[src/rtl/tpu_mm_sequencer_pkg.sv]
// tpu_seq_pkg: sequencer FSM state encoding and the TPU bus memory map.
package tpu_seq_pkg;

  typedef enum logic [2:0] {
    ST_IDLE    = 3'd0,
    ST_LOAD_AB = 3'd1,
    ST_CLR_C   = 3'd2,
    ST_TRIG    = 3'd3,
    ST_WAIT    = 3'd4,
    ST_READ_C  = 3'd5,
    ST_DONE    = 3'd6
  } state_e;

  // TPU memory map; PARK_ADDR decodes to nothing inside the array.
  localparam logic [15:0] A_BASE     = 16'h0100;
  localparam logic [15:0] B_BASE     = 16'h0200;
  localparam logic [15:0] C_BASE     = 16'h0300;
  localparam logic [15:0] MM_TRIG    = 16'h0400;
  localparam logic [15:0] PARK_ADDR  = 16'h0000;
  localparam logic [15:0] ROW_STRIDE = 16'd8;

  // Bus address of row idx of a matrix region.
  function automatic logic [15:0] row_addr(input logic [15:0] base, input logic [5:0] idx);
    return base + ROW_STRIDE * {10'd0, idx};
  endfunction

endpackage

[src/rtl/tpu_mm_sequencer_if.sv]
// TPU memory-mapped bus: master = sequencer, slave = TPU array port.
interface tpu_mm_sequencer_if #(
  parameter int DATAW = 64,
  parameter int ADDRW = 16
);
  logic             tpu_r_w;
  logic [ADDRW-1:0] tpu_addr;
  logic [DATAW-1:0] tpu_wdata;
  logic [DATAW-1:0] tpu_rdata;

  modport master (output tpu_r_w, tpu_addr, tpu_wdata, input tpu_rdata);
  modport slave  (input tpu_r_w, tpu_addr, tpu_wdata, output tpu_rdata);
endinterface

[src/rtl/tpu_mm_sequencer.sv]
// tpu_mm_sequencer: runs one full matrix multiply on the TPU over its bus.
// Load A/B rows from source RAM, clear C, trigger, wait, copy C half-rows out.
// Optional build macro TPU_SEQ_ACCUM_EN: accum sampled with start skips the C clear.
module tpu_mm_sequencer
  import tpu_seq_pkg::*;
#(
  parameter int DATAW      = 64,
  parameter int ADDRW      = 16,
  parameter int DIM        = 8,
  parameter int SRC_AW     = 10,
  parameter int RUN_CYCLES = 32
) (
  input  logic              clk,
  input  logic              rst_n,
  input  logic              start,
  input  logic [SRC_AW-1:0] src_base,
  input  logic [SRC_AW-1:0] dst_base,
  input  logic              accum,
  output logic              busy,
  output logic              done,
  output logic              src_rd,
  output logic [SRC_AW-1:0] src_addr,
  input  logic [DATAW-1:0]  src_rdata,
  output logic              dst_we,
  output logic [SRC_AW-1:0] dst_addr,
  output logic [DATAW-1:0]  dst_wdata,
  tpu_mm_sequencer_if.master tpu
);

  localparam logic [5:0] ROWS_A    = 6'(DIM);
  localparam logic [5:0] LAST_LOAD = 6'(2 * DIM);      // one extra step drains the RAM read
  localparam logic [5:0] LAST_ROW  = 6'(2 * DIM - 1);
  localparam int         WCW       = (RUN_CYCLES > 1) ? $clog2(RUN_CYCLES) : 1;
  localparam logic [WCW-1:0] WAIT_LOAD = WCW'(RUN_CYCLES - 1);

  state_e            state_q, state_d;
  logic [5:0]        step_q, step_d;
  logic [WCW-1:0]    wait_q, wait_d;
  logic [SRC_AW-1:0] src_base_q, dst_base_q;
  logic              armed_q;
  logic              accept;
  logic              skip_clr;
  logic [5:0]        load_row;

  // A start in the very cycle reset is released is dropped: armed_q is still 0 then.
  assign accept   = (state_q == ST_IDLE) && start && armed_q;
  assign load_row = step_q - 6'd1;

`ifdef TPU_SEQ_ACCUM_EN
  logic skip_clr_q;

  // Latch the accumulate request together with the accepted start.
  always_ff @(posedge clk or negedge rst_n) begin
    if (!rst_n)      skip_clr_q <= 1'b0;
    else if (accept) skip_clr_q <= accum;
  end

  assign skip_clr = skip_clr_q;
`else
  logic unused_accum;
  assign unused_accum = accum;
  assign skip_clr     = 1'b0;
`endif

  // Next-state logic for the FSM, the shared step counter and the WAIT counter.
  always_comb begin
    // NOTE: every signal gets a default here so no path leaves it unassigned (no latch).
    state_d = state_q;
    step_d  = step_q;
    wait_d  = wait_q;
    case (state_q)
      ST_IDLE: begin
        if (accept) begin
          state_d = ST_LOAD_AB;
          step_d  = 6'd0;
        end
      end
      ST_LOAD_AB: begin
        if (step_q == LAST_LOAD) begin
          step_d  = 6'd0;
          state_d = skip_clr ? ST_TRIG : ST_CLR_C;
        end else begin
          step_d = step_q + 6'd1;
        end
      end
      ST_CLR_C: begin
        if (step_q == LAST_ROW) begin
          step_d  = 6'd0;
          state_d = ST_TRIG;
        end else begin
          step_d = step_q + 6'd1;
        end
      end
      ST_TRIG: begin
        state_d = ST_WAIT;
        wait_d  = WAIT_LOAD;
      end
      ST_WAIT: begin
        if (wait_q == '0) state_d = ST_READ_C;
        else              wait_d  = wait_q - 1'b1;
      end
      ST_READ_C: begin
        if (step_q == LAST_ROW) begin
          step_d  = 6'd0;
          state_d = ST_DONE;
        end else begin
          step_d = step_q + 6'd1;
        end
      end
      ST_DONE: state_d = ST_IDLE;
      default: state_d = ST_IDLE;
    endcase
  end

  // Outputs decoded from state and step; the bus is parked whenever it is not in use.
  always_comb begin
    busy          = (state_q != ST_IDLE);
    done          = (state_q == ST_DONE);
    src_rd        = 1'b0;
    src_addr      = '0;
    dst_we        = 1'b0;
    dst_addr      = '0;
    dst_wdata     = '0;
    tpu.tpu_r_w   = 1'b0;
    tpu.tpu_addr  = ADDRW'(PARK_ADDR);
    tpu.tpu_wdata = '0;
    case (state_q)
      ST_LOAD_AB: begin
        if (step_q != LAST_LOAD) begin
          src_rd   = 1'b1;
          src_addr = src_base_q + SRC_AW'(step_q);
        end
        // RAM data returns one cycle after its read, so writes trail reads by one step.
        if (step_q != 6'd0) begin
          tpu.tpu_r_w   = 1'b1;
          tpu.tpu_wdata = src_rdata;
          tpu.tpu_addr  = (load_row < ROWS_A) ? ADDRW'(row_addr(A_BASE, load_row))
                                              : ADDRW'(row_addr(B_BASE, load_row - ROWS_A));
        end
      end
      ST_CLR_C: begin
        tpu.tpu_r_w  = 1'b1;
        tpu.tpu_addr = ADDRW'(row_addr(C_BASE, step_q));
      end
      ST_TRIG: tpu.tpu_addr = ADDRW'(MM_TRIG);
      ST_READ_C: begin
        tpu.tpu_addr = ADDRW'(row_addr(C_BASE, step_q));
        dst_we       = 1'b1;
        dst_addr     = dst_base_q + SRC_AW'(step_q);
        dst_wdata    = tpu.tpu_rdata;
      end
      default: ;
    endcase
  end

  // State, counters and the bases captured at start.
  always_ff @(posedge clk or negedge rst_n) begin
    if (!rst_n) begin
      state_q    <= ST_IDLE;
      step_q     <= 6'd0;
      wait_q     <= '0;
      src_base_q <= '0;
      dst_base_q <= '0;
      armed_q    <= 1'b0;
    end else begin
      // NOTE: non-blocking so every register samples pre-edge values, matching the hardware.
      state_q <= state_d;
      step_q  <= step_d;
      wait_q  <= wait_d;
      armed_q <= 1'b1;
      if (accept) begin
        src_base_q <= src_base;
        dst_base_q <= dst_base;
      end
    end
  end

endmodule

[src/flat_wrapper.sv]
// flat-port wrapper written by rule: the top's interface ports become plain ports
module tpu_mm_sequencer_flat import tpu_seq_pkg::*;
#(
  parameter int DATAW      = 64,
  parameter int ADDRW      = 16,
  parameter int DIM        = 8,
  parameter int SRC_AW     = 10,
  parameter int RUN_CYCLES = 32
)
  (clk, rst_n, start, src_base, dst_base, accum, busy, done, src_rd, src_addr, src_rdata, dst_we, dst_addr, dst_wdata, tpu_tpu_r_w, tpu_tpu_addr, tpu_tpu_wdata, tpu_tpu_rdata);
  tpu_mm_sequencer_if #(.DATAW(DATAW), .ADDRW(ADDRW)) tpu_i ();
  input  logic clk;
  input  logic rst_n;
  input  logic start;
  input  logic [SRC_AW-1:0] src_base;
  input  logic [SRC_AW-1:0] dst_base;
  input  logic accum;
  output logic busy;
  output logic done;
  output logic src_rd;
  output logic [SRC_AW-1:0] src_addr;
  input  logic [DATAW-1:0] src_rdata;
  output logic dst_we;
  output logic [SRC_AW-1:0] dst_addr;
  output logic [DATAW-1:0] dst_wdata;
  output wire logic [$bits(tpu_i.tpu_r_w)-1:0] tpu_tpu_r_w;
  output wire logic [$bits(tpu_i.tpu_addr)-1:0] tpu_tpu_addr;
  output wire logic [$bits(tpu_i.tpu_wdata)-1:0] tpu_tpu_wdata;
  input wire logic [$bits(tpu_i.tpu_rdata)-1:0] tpu_tpu_rdata;
  assign tpu_tpu_r_w = tpu_i.tpu_r_w;
  assign tpu_tpu_addr = tpu_i.tpu_addr;
  assign tpu_tpu_wdata = tpu_i.tpu_wdata;
  assign tpu_i.tpu_rdata = tpu_tpu_rdata;
  tpu_mm_sequencer #(.DATAW(DATAW), .ADDRW(ADDRW), .DIM(DIM), .SRC_AW(SRC_AW), .RUN_CYCLES(RUN_CYCLES)) u_core (.clk(clk), .rst_n(rst_n), .start(start), .src_base(src_base), .dst_base(dst_base), .accum(accum), .busy(busy), .done(done), .src_rd(src_rd), .src_addr(src_addr), .src_rdata(src_rdata), .dst_we(dst_we), .dst_addr(dst_addr), .dst_wdata(dst_wdata), .tpu(tpu_i));
endmodule
[config.mk]
export PLATFORM = asap7
export DESIGN_NAME = tpu_mm_sequencer_flat
export DESIGN_NICKNAME = d
export VERILOG_FILES = /design/src/rtl/tpu_mm_sequencer_pkg.sv /design/src/rtl/tpu_mm_sequencer_if.sv /design/src/rtl/tpu_mm_sequencer.sv /design/src/flat_wrapper.sv
export SDC_FILE = /design/constraint.sdc
export NUM_CORES = 1
export LEC_CHECK = 0
export BUFFER_PORTS_ARGS = -buffer_cell BUFx2_ASAP7_75t_R
export CELL_PAD_IN_SITES_DETAIL_PLACEMENT = 1
export CELL_PAD_IN_SITES_GLOBAL_PLACEMENT = 2
export CORE_ASPECT_RATIO = 1.1
export CORE_MARGIN = 1.5
export CORE_UTILIZATION = 25
export CORNER = WC
export DETAILED_ROUTE_END_ITERATION = 12
export PLACE_DENSITY = 0.95
export SYNTH_ARGS = -nofsm -noshare
export SYNTH_HDL_FRONTEND = slang
export SYNTH_SLANG_ARGS = --single-unit
export TNS_END_PERCENT = 20
[constraint.sdc]
# times in ps, capacitances in fF
create_clock -name clk -period 1210 [get_ports clk]
set_clock_uncertainty 10 [all_clocks]
set_input_delay 121 -clock clk [delete_from_list [all_inputs] [get_ports clk]]
set_output_delay 121 -clock clk [all_outputs]
set_load 1 [all_outputs]
* After elaboration in Yosys (flattened, before gate mapping)
Index checks and enable logic that the tools add are counted.
** Word-level totals
- Register bits :: 35
- Output and inout bits :: 169
- Input port bits :: 152
- Word-level logic and storage cells :: 69
** Cells by class
- Order comparisons :: 1
- Equality and inequality tests :: 15
- $add $sub $neg :: 9
- Muxes and demuxes :: 26
- Reduce and logical (&&, ||, !) cells :: 12
** Operators by type and width (count)
- $mux W64 :: 3
- $pmux W16 S3 :: 1
- $mux W16 :: 2
- $mux W10 :: 3
- $add A10 B9 Y11 const A :: 2
- $add A10 B6 Y10 :: 2
- $mux W6 :: 3
- $pmux W3 S6 :: 1
- $pmux W6 S3 :: 1
- $mux W3 :: 5
- $add A9 B9 Y10 const A :: 1
- $ne A2 B1 Y1 const B :: 5
- $pmux W5 S2 :: 1
- $eq A3 B3 Y1 const B :: 3
- $add A6 B1 Y6 const B :: 1
- $eq A3 B2 Y1 const B :: 2
- $eq A6 B4 Y1 const B :: 1
- $eq A6 B5 Y1 const B :: 1
- $lt A6 B4 Y1 const B :: 1
- $ne A6 B5 Y1 const B :: 1
- $reduce_bool A3 Y1 :: 2
- $reduce_bool A6 Y1 :: 1
- $sub A6 B1 Y6 const B :: 1
- $sub A6 B4 Y6 const B :: 1
- 13 further kinds :: 18

* Logic depth before layout (Yosys ltp)
Gate-level depths: netlist of run 1.
- Depth in word-level cells :: 6
- Gate-level depth with buffers :: 9
- Gate-level depth less buffers :: 7

* Least setup slack after synthesis of run 1
Ideal clock, no wire load.
- Path kind :: register to output
- Start :: register u_core.step_q[1]
- End :: output port src_addr[6]
- Setup slack :: 623.6 ps
- Arrival time :: 455.4 ps
- Cell stages (with the launch flop) :: 9
- Buffers on the path :: 1
- Required time :: 1079.0 ps
- Cell sequence :: DFFASRHQNx1 > BUFx6f > INVx1 > FAx1 > MAJx2 > OA221x2 > AOI211x1 > XNOR2x2 > AND2x2
** On the way
- Word-level cells in the longest chain between the ends :: 3
- Elaborated cells between the ends (all ways) :: 4
- Classes of those cells :: add/sub (1); eq/ne (1); mux (2)
** RTL lines
- start: declaration :: RTL line tpu_mm_sequencer.sv:37 : logic [5:0] step_q, step_d;
- start signal: assignment :: RTL line tpu_mm_sequencer.sv:168 : step_q <= step_d;
- $add A10 B6 Y10 / $ne A6 B5 Y1 (equally long branches) :: RTL line tpu_mm_sequencer.sv:131, tpu_mm_sequencer.sv:129
- $mux W10 (*) :: RTL line tpu_mm_sequencer.sv:129 : if (step_q != LAST_LOAD) begin
- $mux W10 (*) :: RTL line tpu_mm_sequencer.sv:127 : case (state_q)
- end: declaration :: RTL line flat_wrapper.sv:21 : output logic [SRC_AW-1:0] src_addr;
Mark *: on every way between the ends. The rest lies on a longest branch, timed or not.

* Final worst setup path of run 1
- Start :: register u_core.state_q[1]
- End :: output port tpu_tpu_addr[8]
** On the way
- Word-level cells in the longest chain between the ends :: 3
- Elaborated cells between the ends (all ways) :: 6
- Classes of those cells :: eq/ne (4); mux (1); reduce/logical (1)
** RTL lines
- start: declaration :: RTL line tpu_mm_sequencer.sv:36 : state_e state_q, state_d;
- start signal: assignment :: RTL line tpu_mm_sequencer.sv:167 : state_q <= state_d;
- $eq A3 B2 Y1 / $eq A3 B3 Y1 (equally long branches) :: RTL line tpu_mm_sequencer.sv:127
- $reduce_or A2 Y1 (no source line)
- $pmux W16 S3 (*) :: RTL line tpu_mm_sequencer.sv:127
- end: declaration :: RTL line flat_wrapper.sv:27 : output wire logic [$bits(tpu_i.tpu_addr)-1:0] tpu_tpu_addr;
Marks and branches as above.

==> out/metrics.yaml, run 1 <==
status: "finished, final reports clean"
synth_common_cells: "146 x AND2x2, 41 x AO21x1, 37 x NOR2x1"
netlist_instances: 479
yosysSeqAreaShare_pct: 23.65
h-tree-depth: 2
drt_wl_total_um: 2065
drive_gt1_share_pct: 68.14
relSlewSlack_pct: 18.26
crit_arrival_ps: 748
synth_cell_types: 44
grt_max_degree: 42
portBuffers: 311
slew_viol_final: 0
core-area_um2: 219.4
p_leak_uw: 1.123
cts_sinks: 35
critical_path_required_ps: 1079
grt_usage_pct: 7.410
maxCapViolations: 0
route.vias.total: 5471
io_pins: 321
yosys_register_bits: 35
cts_buffer_depth: 2
grt-ovfl-total: 0
power_density_mw_per_mm2: 3565
nets: 947
drtIter0Drc: 100
hold_viol: 0
fin_crit_sh_pct: 72.65
path_class: "flip-flop to primary output"
post-cts-setup-buffer-count: 0
synth_top_area_share_pct: 23.65
power.total_uw: 288.0
rsz0062_at_grt: "false"
setup_violations: 0
crit_path_max_fanout: 38
synth_area_um2: 56.10
insertedDiodeCount: 0
yosysTopAreaCell: "DFFASRHQNx1"
num_rows: 57
synth-main-ff-cell: "DFFASRHQNx1"
grt_pass1_vias: 5244
die_height_um: 18.71
startpoint_type: "flip-flop"
slowest_stage: "DFFASRHQNx1"
place_congestion: 0.5427
async_reset_ff_share_pct: 100.0
path_cells: "INVx2, OR3x1, NOR2x2, BUFx2, AO21x1, AO21x1, BUFx2"
final.setup.tns_ps: 0
grt_pass1_wl_um: 3060
first_pass_iters: 4
tightest_slew_ps: 261.6
vdd_drop_max_mv: 0.8581
hold_buffers: 0
clkLatencyLatePin_ps: 81
start_util_pct: 25.57
hp-class: "input pin to flip-flop"
wl_per_cell_um: 2.274
die_w_um: 17.28
root_buffer: "BUFx4"
synth.avg_cell_area_um2: 0.1171
area_delta_synth_final_pct: 43.97
min_period_ps: 879.0
worst_setup_path_end_kind: "primary output"
yosys_warnings: 1
cts_tree: "built"
synthTopCellsByArea: "DFFASRHQNx1 24%, AND2x2 23%, AO21x1 6.4%, NOR2x1 5.8%, BUFx2 4.2%"
cts_resized: 0
max_freq_mhz: 1138
holdWs_ps: 56.18
hpwl_um: 1799
postRouteAntennaNets: 0
drc: 0
cts.clk_slew.worst_paths_ps: 34
dieArea_um2: 323.4
worst_path_largest_cell_delay_ps: 163
yosysMostFrequentCell: "AND2x2"
cts_buffers: 5
viasPerCell: 6.025
-- kinds of logic after synthesis --
logic type | Yosys count | share of synthesized area, %
xor gates and xnor gates | 22 | 6.289
AOI/OAI and AO/OA | 95 | 18.87
DFF | 35 | 23.65
and+or+nand+nor | 242 | 39.14
buffers and inverters | 76 | 10.01
adders and majority gates | 7 | 1.897
other | 2 | 0.1559
-- registers in the layout, summed over array words and instances (netlist names) --
| signal | count |
|---|---|
| u_core.step_q | 6 |
| u_core.wait_q | 5 |
| u_core.state_q | 3 |
| u_core.dst_base_q | 10 |
| u_core.armed_q | 1 |
| u_core.src_base_q | 10 |
-- where the power goes --
part | switching [uW] | leakage, uW | total (uW) | internal, uW
registers | 22.2 | 0.0837 | 63.3 | 41.0
logic | 87.2 | 1.02 | 204 | 116
clock network | 9.37 | 0.0169 | 20.4 | 11.0
total | 119 | 1.12 | 288 | 168
-- cell type report --
type / count / area (um2)
Fill cell: 1501 / 138.6
Tie cell: 44 / 1.925
Sequential cell: 35 / 13.27
Clock buffer: 7 / 0.8894
Multi-Input combinational cell: 366 / 37.14
Clock inverter: 1 / 0.07290
Timing Repair Buffer: 315 / 22.96
Tap cell: 114 / 3.324
Inverter: 26 / 1.196
-- worst paths after layout --
| path | startpoint | to | slack (ps) | depth (start not counted) |
|---|---|---|---|---|
| max in group asynchronous | rst_n | u_core.dst_base_q[3] | 1060 | 1 |
| hold reg to reg | u_core.wait_q[4] | u_core.wait_q[4] | 79 | 1 |
| setup reg to reg | u_core.step_q[4] | u_core.step_q[2] | 668 | 5 |
| setup / recovery | u_core.state_q[1] | tpu_tpu_addr[8] | 331 | 7 |
| min in group asynchronous | rst_n | u_core.dst_base_q[8] | 74 | 1 |
| hold / removal | dst_base[9] | u_core.dst_base_q[9] | 56 | 2 |
-- per-stage QoR --
step / area [um2] / utilization, % / instances / setup WS, ps
6_report: 80.77 / 36.82 / 908 / 331.0
2_1_floorplan: 57.94 / - / 521 / 623.6
3_5_place_dp: 79.81 / 36.38 / 900 / 417.3
5_1_grt: 80.77 / 36.82 / 908 / 291.8
4_1_cts: 80.77 / 36.82 / 908 / 320.9
3_3_place_gp: 79.81 / 36.38 / 900 / 419.8
-- critical path, delay by kind of cell (launching register included) --
family,cells,cell delay [ps]
flops,1,163
buf+inv,3,224
compound gates,2,76
simple gates,2,197
-- per-layer routing --
layer  GRT usage (%)  wire [um]  vias to the layer above
M1                 -          -                     2134
M5             3.058        157                        0
M2             15.06        750                     2781
M3             14.18        881                      405
M7                 0          0                        -
M6                 0          0                        0
M4             4.138        275                      151
-- cells in the final DEF (no fill, tap or decap), drive strengths merged, types with 12 or more instances in the layout --
master / synthesis / layout
DFFASRHQN: 35 / 35
NOR2: 39 / 39
XNOR2: 12 / 12
OA21: 14 / 14
BUF: 50 / 322
TIEHI: 1 / 36
AND3: 14 / 14
AO21: 41 / 41
INV: 26 / 27
AND2: 146 / 146
Note: power is estimated with default switching activity, not from simulation.
==> run 2, diff against run 1 <==
Settings changed: CORE_UTILIZATION 25 to 23, PLACE_DENSITY 0.95 to 0.91.
Clock period 1210 ps to 890 ps, I/O delays scaled along.
==> out/metrics.yaml, run 2 (synthesis results as in run 1) <==
cts_buffer_depth: 2  # unchanged
grt_usage_pct: 6.923  # -0.49 points
root_buffer: "BUFx4"
drtIter0Drc: 137  # +37%
relSlewSlack_pct: 22.80  # +4.5 points
cts_sinks: 35  # unchanged
n_fill_cell: 1560  # +3.9%
post-place-ws_ps: 225.3  # -192.0 ps
grt-ovfl-total: 0  # unchanged
route.vias.total: 5536  # +1.2%
rsz0062_at_grt: "false"
m2_length_um: 762  # +1.6%
stdcell_count: 915  # +0.77%
first_pass_iters: 4  # unchanged
clkLatencyLatePin_ps: 80  # about the same
dieArea_um2: 346.7  # +7.2%
cts.clk_slew.worst_paths_ps: 34  # about the same
r2r_slack_ps: 323  # -345 ps
wl_per_cell_um: 2.316  # +1.8%
setup_violations: 0  # unchanged
h-tree-depth: 2  # unchanged
wl_m4_um: 265  # -3.6%
critical_path_required_ps: 791  # -288 ps
drt_wl_total_um: 2119  # +2.6%
placed_cells: 907  # +0.78%
maxCapViolations: 0  # unchanged
num_rows: 60  # +5.3%
hp-class: "input pin to flip-flop"
grt_pass1_wl_um: 3093  # +1.1%
die_height_um: 19.38  # +3.6%
reg2reg_from: "u_core.state_q[1]"
r2r_cells: 6  # +1
timing.rr.end: "u_core.dst_base_q[7]"
start_util_pct: 23.32  # -2.3 points
io_pins: 321  # unchanged
min_path_cells: 2  # unchanged
status: "finished, final reports clean"
setup_slack_ps: 129.8  # -201.2 ps
cts_resized: 0  # unchanged
place_congestion: 0.5831  # +7.4%
vdd_drop_max_mv: 1.207  # +41%
core-area_um2: 240.6  # +9.6%
grt_pass1_vias: 5307  # +1.2%
post-cts-setup-buffer-count: 0  # unchanged
postRouteAntennaNets: 0  # unchanged
slew_viol_final: 0  # unchanged
portBuffers: 311  # unchanged
crit_path_max_fanout: 54  # +42%
hold_path_end: "u_core.dst_base_q[0]"
grt_max_degree: 55  # +31%
drc: 0  # unchanged
path_class: "flip-flop to primary output"
max_freq_mhz: 1315
final_util_pct: 33.66  # -3.2 points
crit_arrival_ps: 661  # -87 ps
die_w_um: 17.89  # +3.5%
wl_m3_um: 908  # +3.1%
min_period_ps: 760.2
drive_gt1_share_pct: 68.18  # about the same
hold_viol: 0  # unchanged
tightest_slew_ps: 247.0  # -14.53 ps
top_regs: "u_core.dst_base_q (10), u_core.src_base_q (10), u_core.step_q (6)"
layout_common_cells: "316 x BUFx2, 146 x AND2x2, 41 x AO21x1"
area_delta_synth_final_pct: 44.33
cts_buffers: 5  # unchanged
fin_crit_sh_pct: 85.42
worst_setup_path_end_kind: "primary output"
hold_buffers: 0  # unchanged
holdWs_ps: 24.89  # -31.29 ps
p_leak_uw: 1.125  # +0.15%
viasPerCell: 6.050  # +0.41%
power_density_mw_per_mm2: 4838  # +36%
cts_tree: "built"
final.setup.tns_ps: 0  # unchanged
nets: 948  # +0.11%
min_from: "dst_base[0]"
insertedDiodeCount: 0  # unchanged
startpoint_type: "flip-flop"
hpwl_um: 1817  # +1.0%
final_common_cell: "BUFx2"
run 2: cell count changes in the layout (fill, tap and decap cells not counted):
cell and change:
BUFx3 +1, BUFx8 -1, BUFx5 +1, INVx3 -1
BUFx2 +1
run 2: power breakdown:
group / leakage [uW] / total [uW] / switching, uW / internal, uW
clock: 0.0144 / 26.2 / 12.8 / 13.3
sequential: 0.0837 / 84.8 / 28.9 / 55.8
combinational: 1.03 / 281 / 122 / 158
total: 1.12 / 392 / 163 / 227
run 2: through the flow:
step | area, um2 | power [uW]
floorplan | 57.94 | 294.2
global placement | 80.12 | 368.5
detailed placement | 80.12 | 370.3
CTS | 80.98 | 397.4
global route | 80.98 | 411.6
finish | 80.98 | 391.7
run 2: per-layer routing:
metal	up-vias	GRT usage [%]	share of wire (%)
M1	2135	-	-
M2	2789	14.51	36
M3	423	12.88	43
M4	189	3.441	13
M5	0	3.321	8.6
M6	0	0	0
M7	-	0	0
run 2: layout make-up:
type | count | area (um2) | area share (%)
sequential | 35 | 13.27 | 16.38
tie | 44 | 1.925 | 2.377
inverter | 26 | 1.196 | 1.476
multi-input combinational | 366 | 37.14 | 45.86
clock buffer | 8 | 0.8602 | 1.062
timing repair buffer | 316 | 23.09 | 28.52
tap | 120 | 3.499 | 4.321
run 2: critical path, cell delays in order (launching register included):
cell         delay (ps)
DFFASRHQNx1         182
AND3x4               81
AND4x1               60
NOR2x2               49
BUFx3                96
AND2x2               61
BUFx2                32
run 2: worst max-delay path by stage:
stage / to / cells after the start / slack (ps) / from
after CTS: tpu_tpu_wdata[34] / 6 / 129 / u_core.step_q[0]
after global routing: tpu_tpu_wdata[63] / 6 / 100 / u_core.step_q[0]
after floorplan: src_addr[6] / 8 / 336 / u_core.step_q[1]
after global placement: tpu_tpu_wdata[22] / 6 / 225 / u_core.step_q[0]
final: tpu_tpu_wdata[6] / 6 / 130 / u_core.step_q[0]
after detailed placement: tpu_tpu_wdata[34] / 6 / 225 / u_core.step_q[0]
==> run 3, diff against run 2 <==
--- a/constraint.sdc
+++ b/constraint.sdc
@@ -5,2 +5,2 @@
 set_output_delay 89 -clock clk [all_outputs]
-set_load 1 [all_outputs]
+set_load 2 [all_outputs]
==> out/metrics.yaml, run 3 (synthesis results as in run 1) <==
status: "finished, final reports clean"
cts_buffers: 5  # unchanged
crit_buf_inv: 3  # +1
holdWs_ps: 5.517  # -19.37 ps
num_rows: 60  # unchanged
seq_power_share_pct: 20.3  # -1.3 points
startpoint_type: "flip-flop"
drtIter0Drc: 98  # -28%
post-cts-setup-buffer-count: 0  # unchanged
placed_cells: 909  # +0.22%
postRouteAntennaNets: 0  # unchanged
portBuffers: 311  # unchanged
drc: 0  # unchanged
fin_crit_sh_pct: 86.12  # +0.70 points
hp-class: "input pin to asynchronous set/reset pin"
setup_violations: 0  # unchanged
die_w_um: 17.89  # unchanged
dieArea_um2: 346.7  # unchanged
start_util_pct: 23.32  # unchanged
drive_gt1_share_pct: 68.22  # about the same
grt_pass1_wl_um: 3091  # about the same
stdcell_count: 916  # +0.11%
path_delay_family: "simple AND/OR/NAND/NOR gates"
place_congestion: 0.5750  # -1.4%
drt_wl_total_um: 2083  # -1.7%
cts_sinks: 35  # unchanged
rsz0062_at_grt: "false"
cts_buffer_depth: 2  # unchanged
wl_m3_um: 861  # -5.2%
critical_path_required_ps: 791  # about the same
power_density_mw_per_mm2: 5077  # +4.9%
hold_buffers: 0  # unchanged
top_regs: "u_core.dst_base_q (10), u_core.src_base_q (10), u_core.step_q (6)"
layout_common_cells: "316 x BUFx2, 146 x AND2x2, 41 x AO21x1"
area_delta_synth_final_pct: 44.65
die_height_um: 19.38  # unchanged
final_common_cell: "BUFx2"
max_freq_mhz: 1305  # -0.82%
grt_max_degree: 46  # -16%
p_leak_uw: 1.128  # +0.29%
worst_path_largest_cell_delay_ps: 149  # -33 ps
h-tree-depth: 2  # unchanged
crit_path_max_fanout: 45  # -17%
path_cells: "INVx3, OR3x1, NOR2x2, BUFx3, AND2x2, BUFx2"
worst_setup_path_end_kind: "primary output"
post-place-ws_ps: 216.2  # -9.145 ps
p_sw_share_pct: 44.11  # +2.4 points
final.setup.tns_ps: 0  # unchanged
tightest_slew_ps: 225.4  # -21.62 ps
clkLatencyLatePin_ps: 80  # about the same
wl_m4_um: 255  # -3.8%
vdd_drop_max_mv: 1.319  # +9.3%
cts_tree: "built"
core-area_um2: 240.6  # unchanged
hpwl_um: 1824  # +0.36%
slowest_stage: "DFFASRHQNx1"
maxCapViolations: 0  # unchanged
switchingPower_uw: 181.7  # +11%
insertedDiodeCount: 0  # unchanged
route.vias.total: 5555  # +0.34%
combPwrFrac_pct: 73.2  # +1.5 points
io_pins: 321  # unchanged
path_class: "flip-flop to primary output"
root_buffer: "BUFx4"
grt_pass1_vias: 5321  # +0.26%
slew_viol_final: 0  # unchanged
first_pass_iters: 3  # -1
cts_resized: 0  # unchanged
n_fill_cell: 1584  # +1.5%
m2_length_um: 757  # -0.66%
p_int_uw: 229.1  # +0.84%
grt-ovfl-total: 0  # unchanged
grt_usage_pct: 6.880  # -0.044 points
wl_per_cell_um: 2.274  # -1.8%
crit_arrival_ps: 667  # +6 ps
cts.clk_slew.worst_paths_ps: 33  # about the same
hold_viol: 0  # unchanged
setup_slack_ps: 123.5  # -6.251 ps
nets: 950  # +0.21%
relSlewSlack_pct: 29.56  # +6.8 points
clkPwrFrac_pct: 6.4  # -0.3 points
min_period_ps: 766.5  # +6.251 ps
viasPerCell: 6.064  # +0.23%
==> run 3: cell count changes in the layout (fill, tap and decap cells not counted) <==
cell	previous run	this run
BUFx8	0	1
==> run 3: worst paths after layout <==
| path | startpoint | to | slack (ps) | cells past startpoint |
|---|---|---|---|---|
| worst min-delay path | rst_n | u_core.dst_base_q[8] | 6 | 1 |
| max in group asynchronous | rst_n | u_core.src_base_q[6] | 722 | 2 |
| min in group clk | src_base[4] | u_core.src_base_q[4] | 26 | 2 |
| worst max-delay path | u_core.state_q[2] | tpu_tpu_wdata[55] | 124 | 6 |
| worst max register to register | u_core.state_q[1] | u_core.dst_base_q[7] | 320 | 6 |
| worst min register to register | u_core.wait_q[2] | u_core.wait_q[2] | 80 | 1 |
==> run 3: final cells by class <==
cell class	instances	area, um2	area share (%)
multi-input cells	366	37.14	45.76
repair buffers	318	23.24	28.64
inverters	26	1.196	1.473
flip-flops and latches	35	13.27	16.35
tie cells	44	1.925	2.372
clock buffers	7	0.8894	1.096
well taps	120	3.499	4.312
==> run 3: routing by layer <==
metal | GRT usage [%] | share of wire (%)
M4 | 3.284 | 12
M6 | 0 | 0
M5 | 3.810 | 10
M3 | 12.19 | 41
M7 | 0 | 0
M2 | 14.83 | 36
==> run 3: through the flow <==
| stage | utilization [%] | power (uW) | instance area [um2] |
|---|---|---|---|
| after floorplan | - | 314.0 | 57.94 |
| after global placement | 33.36 | 388.5 | 80.26 |
| after detailed placement | 33.36 | 390.6 | 80.26 |
| after CTS | 33.73 | 418.0 | 81.15 |
| after global routing | 33.73 | 433.4 | 81.15 |
| final | 33.73 | 412.0 | 81.15 |
==> run 3: worst reg2reg max path: stages (launching register included) <==
cell	delay (ps)
DFFASRHQNx1	97
BUFx2	66
AND3x1	56
AND3x1	115
BUFx2	133
NOR2x1	47
AO21x1	41
==> run 3: power by group through the flow <==
| stage | logic (uW) | clock network [uW] | registers, uW |
|---|---|---|---|
| 2_1_floorplan | 243 | 0 | 70.7 |
| 3_3_place_gp | 304 | 0 | 84.4 |
| 3_5_place_dp | 306 | 0 | 84.7 |
| 4_1_cts | 307 | 27.3 | 83.9 |
| 5_1_grt | 319 | 28.2 | 85.9 |
| 6_report | 302 | 26.4 | 83.8 |
